### src/rtl/composite_timing_if.sv
`default_nettype none
// ---------------------------------------------------------------------------
// composite_timing_if : pixel-path and timing-strobe bundle of composite_timing
// Rev 1.0
// ---------------------------------------------------------------------------
interface composite_timing_if;
  logic [2:0] pixel_in;
  logic       row_enable;
  logic [8:0] vert_c;
  logic [2:0] pixel_signal;
  logic       line_start;
  logic       frame_start;

  modport master (
    input  pixel_in,
    output row_enable,
    output vert_c,
    output pixel_signal,
    output line_start,
    output frame_start
  );

  modport slave (
    output pixel_in,
    input  row_enable,
    input  vert_c,
    input  pixel_signal,
    input  line_start,
    input  frame_start
  );
endinterface
`default_nettype wire

### src/rtl/composite_timing.sv
`default_nettype none
// ---------------------------------------------------------------------------
// composite_timing : line/frame sequencer and sync/porch inserter for composite video
// Rev 1.0
// ---------------------------------------------------------------------------
module composite_timing #(
  parameter int H_TOTAL        = 1716,
  parameter int H_SYNC         = 127,
  parameter int H_BACK         = 127,
  parameter int H_ACTIVE       = 1404,
  parameter int V_TOTAL        = 262,
  parameter int V_SYNC         = 3,
  parameter int V_ACTIVE_START = 20,
  parameter int V_ACTIVE       = 240
) (
  input  wire logic           sys_clk,
  input  wire logic           sys_rst_n,
  composite_timing_if.master  vid
);

  localparam int HW = (H_TOTAL > 1) ? $clog2(H_TOTAL) : 1;
  localparam int VW = (V_TOTAL > 1) ? $clog2(V_TOTAL) : 1;

  localparam logic [HW-1:0] H_LAST     = HW'(H_TOTAL - 1);
  localparam logic [HW-1:0] H_BACK_AT  = HW'(H_SYNC);
  localparam logic [HW-1:0] H_ACT_AT   = HW'(H_SYNC + H_BACK);
  localparam logic [HW-1:0] H_FRONT_AT = HW'(H_SYNC + H_BACK + H_ACTIVE);
  localparam logic [VW-1:0] V_LAST     = VW'(V_TOTAL - 1);

  localparam logic [2:0] LVL_SYNC  = 3'b000;
  localparam logic [2:0] LVL_BLACK = 3'b001;

  typedef enum logic [1:0] {
    S_HSYNC  = 2'd0,
    S_BACK   = 2'd1,
    S_ACTIVE = 2'd2,
    S_FRONT  = 2'd3
  } hstate_e;

  // run_q holds the counters at (0,0) for the first edge after reset so that
  // edge presents line 0, h 0 rather than h 1.
  logic          run_q;
  logic [HW-1:0] h_cnt_q, h_cnt_d;
  logic [VW-1:0] line_q, line_d;
  hstate_e       state_q, state_d;
  logic          row_enable_q, row_enable_d;
  logic [8:0]    vert_c_q, vert_c_d;
  logic          line_start_q, line_start_d;
  logic          frame_start_q, frame_start_d;
  logic          line_act_q, line_act_d;
  logic [2:0]    pixel_sig;

  always_ff @(posedge sys_clk or negedge sys_rst_n) begin
    if (!sys_rst_n) begin
      run_q         <= 1'b0;
      h_cnt_q       <= '0;
      line_q        <= '0;
      state_q       <= S_HSYNC;
      row_enable_q  <= 1'b0;
      vert_c_q      <= '0;
      line_start_q  <= 1'b0;
      frame_start_q <= 1'b0;
    end else begin
      run_q         <= 1'b1;
      h_cnt_q       <= h_cnt_d;
      line_q        <= line_d;
      state_q       <= state_d;
      row_enable_q  <= row_enable_d;
      vert_c_q      <= vert_c_d;
      line_start_q  <= line_start_d;
      frame_start_q <= frame_start_d;
    end
  end

  always_comb begin
    h_cnt_d = h_cnt_q;
    line_d  = line_q;
    if (!run_q) begin
      h_cnt_d = '0;
      line_d  = '0;
    end else if (h_cnt_q == H_LAST) begin
      h_cnt_d = '0;
      line_d  = (line_q == V_LAST) ? '0 : line_q + 1'b1;
    end else begin
      h_cnt_d = h_cnt_q + 1'b1;
    end
  end

  always_comb begin
    state_d = state_q;
    if (!run_q) begin
      state_d = S_HSYNC;
    end else begin
      case (state_q)
        S_HSYNC:  if (h_cnt_d == H_BACK_AT)  state_d = S_BACK;
        S_BACK:   if (h_cnt_d == H_ACT_AT)   state_d = S_ACTIVE;
        S_ACTIVE: if (h_cnt_d == H_FRONT_AT) state_d = S_FRONT;
        S_FRONT:  if (h_cnt_d == '0)         state_d = S_HSYNC;
        default:                             state_d = S_HSYNC;
      endcase
    end
  end

  // Registered strobes are decoded from the next counter values so they line
  // up with the position the counters will hold after the edge.
  always_comb begin
    line_act_q    = (int'(line_q) >= V_ACTIVE_START) &&
                    (int'(line_q) <  V_ACTIVE_START + V_ACTIVE);
    line_act_d    = (int'(line_d) >= V_ACTIVE_START) &&
                    (int'(line_d) <  V_ACTIVE_START + V_ACTIVE);
    row_enable_d  = line_act_d && (state_d == S_ACTIVE);
    line_start_d  = (h_cnt_d == '0);
    frame_start_d = (h_cnt_d == '0) && (line_d == '0);
    vert_c_d      = vert_c_q;
    if (h_cnt_d == '0) begin
      vert_c_d = line_act_d ? 9'(int'(line_d) - V_ACTIVE_START) : 9'd0;
    end
  end

  // run_q is cleared asynchronously, so the DAC sees BLACK, not SYNC, during reset.
  always_comb begin
    pixel_sig = LVL_BLACK;
    if (!run_q) begin
      pixel_sig = LVL_BLACK;
    end else if (int'(line_q) < V_SYNC) begin
      pixel_sig = (int'(h_cnt_q) < H_TOTAL - H_SYNC) ? LVL_SYNC : LVL_BLACK;
    end else if (state_q == S_HSYNC) begin
      pixel_sig = LVL_SYNC;
    end else if (line_act_q && (state_q == S_ACTIVE)) begin
      pixel_sig = vid.pixel_in;
    end
  end

  assign vid.row_enable   = row_enable_q;
  assign vid.vert_c       = vert_c_q;
  assign vid.line_start   = line_start_q;
  assign vid.frame_start  = frame_start_q;
  assign vid.pixel_signal = pixel_sig;

endmodule
`default_nettype wire

### src/flat_wrapper.sv
// flat-port wrapper written by rule: the top's interface ports become plain ports
module composite_timing_flat 
#(
  parameter int H_TOTAL        = 1716,
  parameter int H_SYNC         = 127,
  parameter int H_BACK         = 127,
  parameter int H_ACTIVE       = 1404,
  parameter int V_TOTAL        = 262,
  parameter int V_SYNC         = 3,
  parameter int V_ACTIVE_START = 20,
  parameter int V_ACTIVE       = 240
)
  (sys_clk, sys_rst_n, vid_pixel_in, vid_row_enable, vid_vert_c, vid_pixel_signal, vid_line_start, vid_frame_start);
  composite_timing_if vid_i ();
  input  wire logic sys_clk;
  input  wire logic sys_rst_n;
  input wire logic [$bits(vid_i.pixel_in)-1:0] vid_pixel_in;
  output wire logic [$bits(vid_i.row_enable)-1:0] vid_row_enable;
  output wire logic [$bits(vid_i.vert_c)-1:0] vid_vert_c;
  output wire logic [$bits(vid_i.pixel_signal)-1:0] vid_pixel_signal;
  output wire logic [$bits(vid_i.line_start)-1:0] vid_line_start;
  output wire logic [$bits(vid_i.frame_start)-1:0] vid_frame_start;
  assign vid_i.pixel_in = vid_pixel_in;
  assign vid_row_enable = vid_i.row_enable;
  assign vid_vert_c = vid_i.vert_c;
  assign vid_pixel_signal = vid_i.pixel_signal;
  assign vid_line_start = vid_i.line_start;
  assign vid_frame_start = vid_i.frame_start;
  composite_timing #(.H_TOTAL(H_TOTAL), .H_SYNC(H_SYNC), .H_BACK(H_BACK), .H_ACTIVE(H_ACTIVE), .V_TOTAL(V_TOTAL), .V_SYNC(V_SYNC), .V_ACTIVE_START(V_ACTIVE_START), .V_ACTIVE(V_ACTIVE)) u_core (.sys_clk(sys_clk), .sys_rst_n(sys_rst_n), .vid(vid_i));
endmodule
### config.mk
export PLATFORM = asap7
export DESIGN_NAME = composite_timing_flat
export DESIGN_NICKNAME = d
export VERILOG_FILES = /design/src/rtl/composite_timing_if.sv /design/src/rtl/composite_timing.sv /design/src/flat_wrapper.sv
export SDC_FILE = /design/constraint.sdc
export NUM_CORES = 1
export LEC_CHECK = 0
export BUFFER_PORTS_ARGS = -buffer_cell BUFx3_ASAP7_75t_R
export CELL_PAD_IN_SITES_DETAIL_PLACEMENT = 0
export CELL_PAD_IN_SITES_GLOBAL_PLACEMENT = 1
export CORE_MARGIN = 2.5
export CORE_UTILIZATION = 40
export CORNER = BC
export CTS_CLUSTER_DIAMETER = 25
export DETAILED_ROUTE_END_ITERATION = 10
export GPL_ROUTABILITY_DRIVEN = 0
export GPL_TIMING_DRIVEN = 0
export HOLD_SLACK_MARGIN = 3.0
export PLACE_DENSITY = 0.73
export SETUP_SLACK_MARGIN = 2.0
export SYNTH_ARGS = -nofsm -noshare
export SYNTH_HDL_FRONTEND = slang
export SYNTH_SLANG_ARGS = --single-unit
### constraint.sdc
# times in ps, capacitances in fF
create_clock -name sys_clk -period 290 [get_ports sys_clk]
set_input_delay 43.5 -clock sys_clk [delete_from_list [all_inputs] [get_ports sys_clk]]
set_output_delay 43.5 -clock sys_clk [all_outputs]
set_load 0.5 [all_outputs]
==> run summary, run 1 <==
===========================================================================
Total number of clock tree sinks                                         34
Final Skew                                                          3.52 ps
Num CTS Buffers                                                           5
Endpoint class of the critical path                                    flop
Antenna Nets Post-Route                                                   0
Tmin final                                                           290 ps
Total Routing Usage GR                                               0.0454
Effective utilization at floorplan                                    0.416
Worst slew pin tran                                                 88.9 ps
Critical R2R Capture                                           u_core.vid.row_enable
Count of hold-fix buffers inserted at cts                                 0
NumNets Final                                                           327
Number of max-slew violations in the final report                         0
Vias after detailed routing                                            2518
Area Growth Syn to Fin                                                25.4%
Layout Utilization                                                    0.522
Vias per inst                                                          6.51
Placed cells                                                            354
Latest clock arrival within the worst-skew pair                       40 ps
Overall power after layout                                         0.236 mW
Required time at the worst-slack endpoint                            319 ps
Type of the worst setup path                                     reg -> reg
Largest area contributor in the netlist                         DFFASRHQNx1
Final setup violation count                                               1
Top fanout value on the critical path                                     6
F_max                                                              3.45 GHz
Standard cell core area                                           76.5 um^2
Netlist area before placement                                     31.8 um^2
Violations in the final reports                                negative setup slack
Final instance count without filler cells                               387
Total inserted antenna cells                                              0
Synth top area share                                                  0.405
Number of instances in the synthesized netlist                          238
PD cells                                                       5920 nW/um^2
Horiz. Die Dim                                                      13.9 um
Critical path endpoint                                         u_core.vid.row_enable
Async set-reset flop share out of synthesis                            1.00
Overall routed net length                                            714 um
Leftover overflow at the end of global routing                            0
Sequential standard cell area                                     12.9 um^2
Number of distinct library cells after synthesis                         35
Part of the Yosys area used for sequential elements                   0.405
Top area cells in the synthesized netlist                      DFFASRHQNx1 (40%), INVx1 (5.4%), AND2x2 (3.6%)
Share of post-route cells with drive strength above 1                 0.372
Worst Reg-to-Reg Cells                                                   10
1st-pass router iterations                                                4
Yosys warning count                                                       1
Fin worst setup slack                                             -0.151 ps
Area enclosed by the die boundary                                  194 um^2
Total non-filler cell area in the finished layout                 39.9 um^2
Most used cells in the layout excluding fill and tap cells     BUFx3 (47), INVx1 (39), TIEHIx1 (35)
Detailed router's first-iteration violation count                        88
Critical path data arrival time                                      320 ps
Startpoint type of the worst setup path                                flop
Seq cells post-synth                                                     34
Clock transition at path regs                                         27 ps
Die outline height                                                  13.9 um
Std-Cell Rows                                                            32
Residual DRC count                                                        0
Count of max-cap constraint violations                                    0
Post-DR wirelength/cell                                             1.84 um
Post-route worst hold slack                                         6.94 ps
Launching instance or port of the critical path                u_core.h_cnt_q[0]
Most common cell after layout, fill and taps aside                    BUFx3
Period utilization                                                     1.00
Worst voltage drop across the vdd grid                              1600 uV
Class of the most critical hold timing path                     in -> async
Via count of the first global-routing pass                             2166
Avg Cell Area, Syn                                               0.134 um^2
Clk Tree Root Cell                                                    BUFx2
Io pins                                                                  20
CTS tree                                                              built
Unrepaired setup endpoints after global routing                         yes
Primary FF master, synth                                        DFFASRHQNx1
TNS Setup                                                         -0.151 ps
Run status                                                     finished, violations left
Dpl cell area                                                     36.8 um^2
Count of input and output buffers                                        18
Pre-CTS setup slack                                                -37.3 ps
H-tree Lvls                                                               2
Clock Path Buffers                                                        2
Setup slack, reg-to-reg                                             -0.2 ps
Count of fill cells added during filler insertion                       443
Maximum number of pins on one net before global-route repair             35
Hold Violations, Final                                                    0
Slew headroom                                                         0.722
Combined area of the multi-input logic cells                      16.2 um^2
Origin of the critical flop-to-flop path                       u_core.h_cnt_q[0]
P_leak                                                              23.8 nW
Wire length of the first global-routing pass                        1.14 mm
Placed wire-length estimate after detailed placement                 504 um
===========================================================================
-- per-layer routing --
metal	track usage	up-vias	wire, um
M4	0.0150	13	66
M7	0	-	0
M5	0.0114	0	14
M6	0	0	0
M3	0.0821	146	329
M1	-	955	-
M2	0.112	1404	303
-- critical path, stage by stage, from the launching register on --
cell	delay, ps
DFFASRHQNx1	46
BUFx6f	17
OR4x1	28
BUFx6f	15
OR5x1	36
OR3x2	26
AO32x1	24
OR4x1	32
NAND3x1	11
OA211x2	23
AND3x2	20
-- registers in the layout, summed over array words and instances, names as in the netlist --
register / flops
u_core.h_cnt_q: 11
u_core.line_q: 9
u_core.vid.vert_c: 8
u_core.run_q: 1
u_core.vid.row_enable: 1
u_core.state_q: 2
u_core.vid.line_start: 1
u_core.vid.frame_start: 1
-- cell type report --
class / instances / area share
inverters: 39 / 0.0427
plain buffers: 13 / 0.0310
repair buffers: 43 / 0.0957
flip-flops and latches: 34 / 0.323
multi-input cells: 150 / 0.406
clock buffers: 5 / 0.00913
tie cells: 36 / 0.0394
clock inverters: 3 / 0.00621
well taps: 64 / 0.0467
-- what timing repair did --
item / in CTS / in global routing
gates cloned: 1 / 0
setup buffers: 16 / 9
gates resized for setup: 4 / 3
endpoints found under the setup margin: 12 / 11
pin swaps: 21 / 7
endpoints found under the hold margin: 0 / 0
-- synthesized netlist by cell type (8+ instances only) --
master       instances
DFFASRHQNx1         34
OA21x2              10
AO32x1               9
NOR2x1              11
AND2x2              13
OR4x1                9
OR2x2                9
INVx1               39
OR3x1               11
NAND2x1             11
BUFx2                8
-- worst min path at each step --
stage / from / endpoint / slack, ps / cells past startpoint
6_report: sys_rst_n / u_core.h_cnt_q[2] / 7 / 1
5_1_grt: sys_rst_n / u_core.h_cnt_q[0] / 9 / 1
4_1_cts: sys_rst_n / u_core.h_cnt_q[0] / 9 / 1
3_5_place_dp: u_core.vid.vert_c[5] / u_core.vid.vert_c[5] / 49 / 2
3_3_place_gp: u_core.vid.vert_c[3] / u_core.vid.vert_c[3] / 49 / 2
2_1_floorplan: sys_rst_n / u_core.h_cnt_q[0] / 27 / 0
-- logic make-up (layout without fill, tap and decap cells) --
kind of cell	after synthesis	in the layout	synth area share
compound gates	45	46	0.164
flops	34	34	0.405
xor+xnor	6	6	0.0302
buf+inv	53	103	0.0939
other cells	2	36	0.00275
simple gates	98	98	0.304
-- power by group --
group / switching, mW / internal (mW)
Clock: 0.0687 / 0.0299
Sequential: 0.00150 / 0.103
Combinational: 0.0196 / 0.0139
(Power assumes the default switching activity.)
==> run 2: changes to the inputs <==
--- a/config.mk
+++ b/config.mk
@@ -5,6 +5,7 @@
 export SDC_FILE = /design/constraint.sdc
 export NUM_CORES = 1
 export LEC_CHECK = 0
+export ABC_AREA = 1
 export BUFFER_PORTS_ARGS = -buffer_cell BUFx3_ASAP7_75t_R
 export CELL_PAD_IN_SITES_DETAIL_PLACEMENT = 0
 export CELL_PAD_IN_SITES_GLOBAL_PLACEMENT = 1
@@ -16,7 +17,7 @@
 export GPL_ROUTABILITY_DRIVEN = 0
 export GPL_TIMING_DRIVEN = 0
 export HOLD_SLACK_MARGIN = 3.0
-export PLACE_DENSITY = 0.73
+export PLACE_DENSITY = 0.72
 export SETUP_SLACK_MARGIN = 2.0
 export SYNTH_ARGS = -nofsm -noshare
 export SYNTH_HDL_FRONTEND = slang
==> run 2 against run 1 <==
  * The flow now finishes without violations
  * Total power grew 18%
  * Count of clock-buffer cells in the layout grew 2
  * Via count rose by 7.4%
  * Wire length up 11%
  * Clock skew up 0.19 ps
  * Sequential cell count is the same
  * Synthesized cell count is 37% higher
  * First-iteration DRC count decreased by 75%
  * Critical path type unchanged
  * Final cell count is 23% higher
  * Die area increased by 20%
  * Critical path depth increased by 2
  * Sequential share of layout area down 6.3 points
==> run summary, run 2 <==
===========================================================================
Residual DRC count                                                        0
Die outline height                                                  15.2 um
Most frequent cell after synthesis                                    INVx1
Count of hold-fix buffers inserted at cts                                 0
Endpoint class of the critical path                                    flop
Detailed router's first-iteration violation count                        22
Type of the worst setup path                                     reg -> reg
Overall routed net length                                            793 um
Top fanout value on the critical path                                     9
Count of max-cap constraint violations                                    0
Netlist area before placement                                     42.0 um^2
Wire length of the first global-routing pass                        1.27 mm
Vias per inst                                                          5.68
Worst slew pin tran                                                 83.3 ps
Part of the Yosys area used for sequential elements                   0.307
Required time at the worst-slack endpoint                            317 ps
Setup slack, reg-to-reg                                               12 ps
Area Growth Syn to Fin                                                18.0%
Class of the most critical hold timing path                     in -> async
Effective utilization at floorplan                                    0.412
Total non-filler cell area in the finished layout                 49.6 um^2
Via count of the first global-routing pass                             2583
Io pins                                                                  20
Total number of clock tree sinks                                         34
H-tree Lvls                                                               2
Hold Violations, Final                                                    0
Vias after detailed routing                                            2704
F_max                                                              3.60 GHz
M3 wire length                                                       451 um
Worst voltage drop across the vdd grid                              1950 uV
Number of distinct library cells after synthesis                         35
Critical path data arrival time                                      304 ps
Top area cells in the synthesized netlist                      DFFASRHQNx1 (31%), NAND2x1 (9.8%), NOR2x1 (7.3%)
Std-Cell Rows                                                            37
Final instance count without filler cells                               476
Placed cells                                                            453
Final setup violation count                                               0
Clk Tree Root Cell                                                    BUFx2
Startpoint type of the worst setup path                                flop
1st-pass router iterations                                                4
Standard cell core area                                            102 um^2
Horiz. Die Dim                                                      15.2 um
Async set-reset flop share out of synthesis                            1.00
Antenna Nets Post-Route                                                   0
Area enclosed by the die boundary                                  232 um^2
Most common cell after layout, fill and taps aside                    INVx1
DRT M2 WL                                                            289 um
Total inserted antenna cells                                              0
Count of fill cells added during filler insertion                       600
Slew headroom                                                         0.740
Largest register FFs                                                     11
Tmin final                                                           278 ps
Seq cells post-synth                                                     34
Run status                                                     finished clean
Maximum number of pins on one net before global-route repair             35
Ranking of synthesized cells by instance count                 INVx1 (56), NAND2x1 (47), NOR2x1 (35), DFFASRHQNx1 (34), OAI21x1 (25)
Post-DR wirelength/cell                                             1.67 um
Clock Path Buffers                                                        2
PD cells                                                       5640 nW/um^2
Number of instances in the synthesized netlist                          327
M4 wirelength from detailed routing                                   30 um
Num CTS Buffers                                                           5
Placed wire-length estimate after detailed placement                 644 um
Synth top area share                                                  0.307
Largest area contributor in the netlist                         DFFASRHQNx1
Count of input and output buffers                                        18
CTS tree                                                              built
Leftover overflow at the end of global routing                            0
Most used cells in the layout excluding fill and tap cells     INVx1 (56), NAND2x1 (46), NOR2x1 (35), TIEHIx1 (35), DFFASRHQNx1 (34)
Yosys warning count                                                       1
Total Routing Usage GR                                               0.0427
NumNets Final                                                           406
Clock transition at path regs                                         27 ps
Final Skew                                                          3.71 ps
Avg Cell Area, Syn                                               0.128 um^2
Period utilization                                                    0.958
Most flop-heavy register                                       u_core.h_cnt_q
Share of post-route cells with drive strength above 1                 0.256
Unrepaired setup endpoints after global routing                          no
Dpl cell area                                                     47.2 um^2
Latest clock arrival within the worst-skew pair                       39 ps
P_leak                                                              26.8 nW
Number of max-slew violations in the final report                         0
Primary FF master, synth                                        DFFASRHQNx1
===========================================================================
-- run 2: path summary, 6_finish.rpt --
| kind | start | to | cells past startpoint |
|---|---|---|---|
| setup / recovery | u_core.h_cnt_q[8] | u_core.vid.vert_c[0] | 12 |
| hold / removal | sys_rst_n | u_core.vid.vert_c[5] | 1 |
| setup reg to reg | u_core.h_cnt_q[8] | u_core.vid.vert_c[0] | 12 |
| hold reg to reg | u_core.vid.vert_c[5] | u_core.vid.vert_c[5] | 3 |
| max in group asynchronous | sys_rst_n | u_core.h_cnt_q[6] | 1 |
| min in group sys_clk | u_core.vid.vert_c[5] | u_core.vid.vert_c[5] | 3 |
-- run 2: logic make-up after synthesis --
kind of cell / count (synthesis) / synth area share
XOR/XNOR: 4 / 0.0153
AO/OA/AOI/OAI: 57 / 0.156
other: 2 / 0.00208
flip-flops: 34 / 0.307
AND/OR/NAND/NOR: 159 / 0.433
buffers and inverters: 71 / 0.0872
-- run 2: through the flow --
stage / power, mW / util / setup TNS, ps / hold slack, ps / worst slack [ps]
floorplan: 0.139 / - / 0 / 26.6 / 17.5
global placement: 0.149 / 0.463 / -42.8 / 49.9 / -5.26
detailed placement: 0.149 / 0.463 / -43.3 / 49.6 / -5.49
CTS: 0.279 / 0.477 / 0 / 9.70 / 2.82
global route: 0.291 / 0.486 / 0 / 7.32 / 2.72
finish: 0.280 / 0.486 / 0 / 7.98 / 12.3
-- run 2: final cells by class --
type	instances	area, um^2	area share
plain buffers	8	0.773	0.0156
well taps	74	2.16	0.0435
clock buffers	7	0.773	0.0156
repair buffers	33	2.95	0.0594
flip-flops and latches	34	12.9	0.260
inverters	63	2.95	0.0594
multi-input cells	220	25.4	0.513
tie cells	36	1.57	0.0318
clock inverters	1	0.0875	0.00177
-- run 2: power breakdown --
part / leakage, nW / switching, mW / internal (mW)
sequential: 3.46 / 0.00175 / 0.103
clock: 0.663 / 0.0650 / 0.0642
combinational: 22.6 / 0.0302 / 0.0154
total: 26.8 / 0.0970 / 0.183
-- run 2: worst max-delay path, stage by stage, from the launching register on --
cell and delay (ps):
DFFASRHQNx1 61, AND2x2 28, NAND2x2 14, INVx1 16, NAND3x2 23, NOR3x1 21, NAND2x1 19, INVx2 9
NOR2x2 9, NOR2x1 13, NAND3x1 15, NAND2x2 20, OAI21x1 13
-- run 2: routing by layer --
layer	GRT usage	part of all wire	vias up
M1	-	-	1129
M2	0.0857	0.36	1480
M3	0.0986	0.57	72
M4	0.0109	0.038	23
M5	0.00903	0.026	0
M6	0	0	0
M7	0	0	-
-- run 2: timing repair --
action	4_1_cts	5_1_grt
gates resized for setup	0	3
pin swaps	1	3
setup buffers	6	9
setup endpoints to repair	9	9
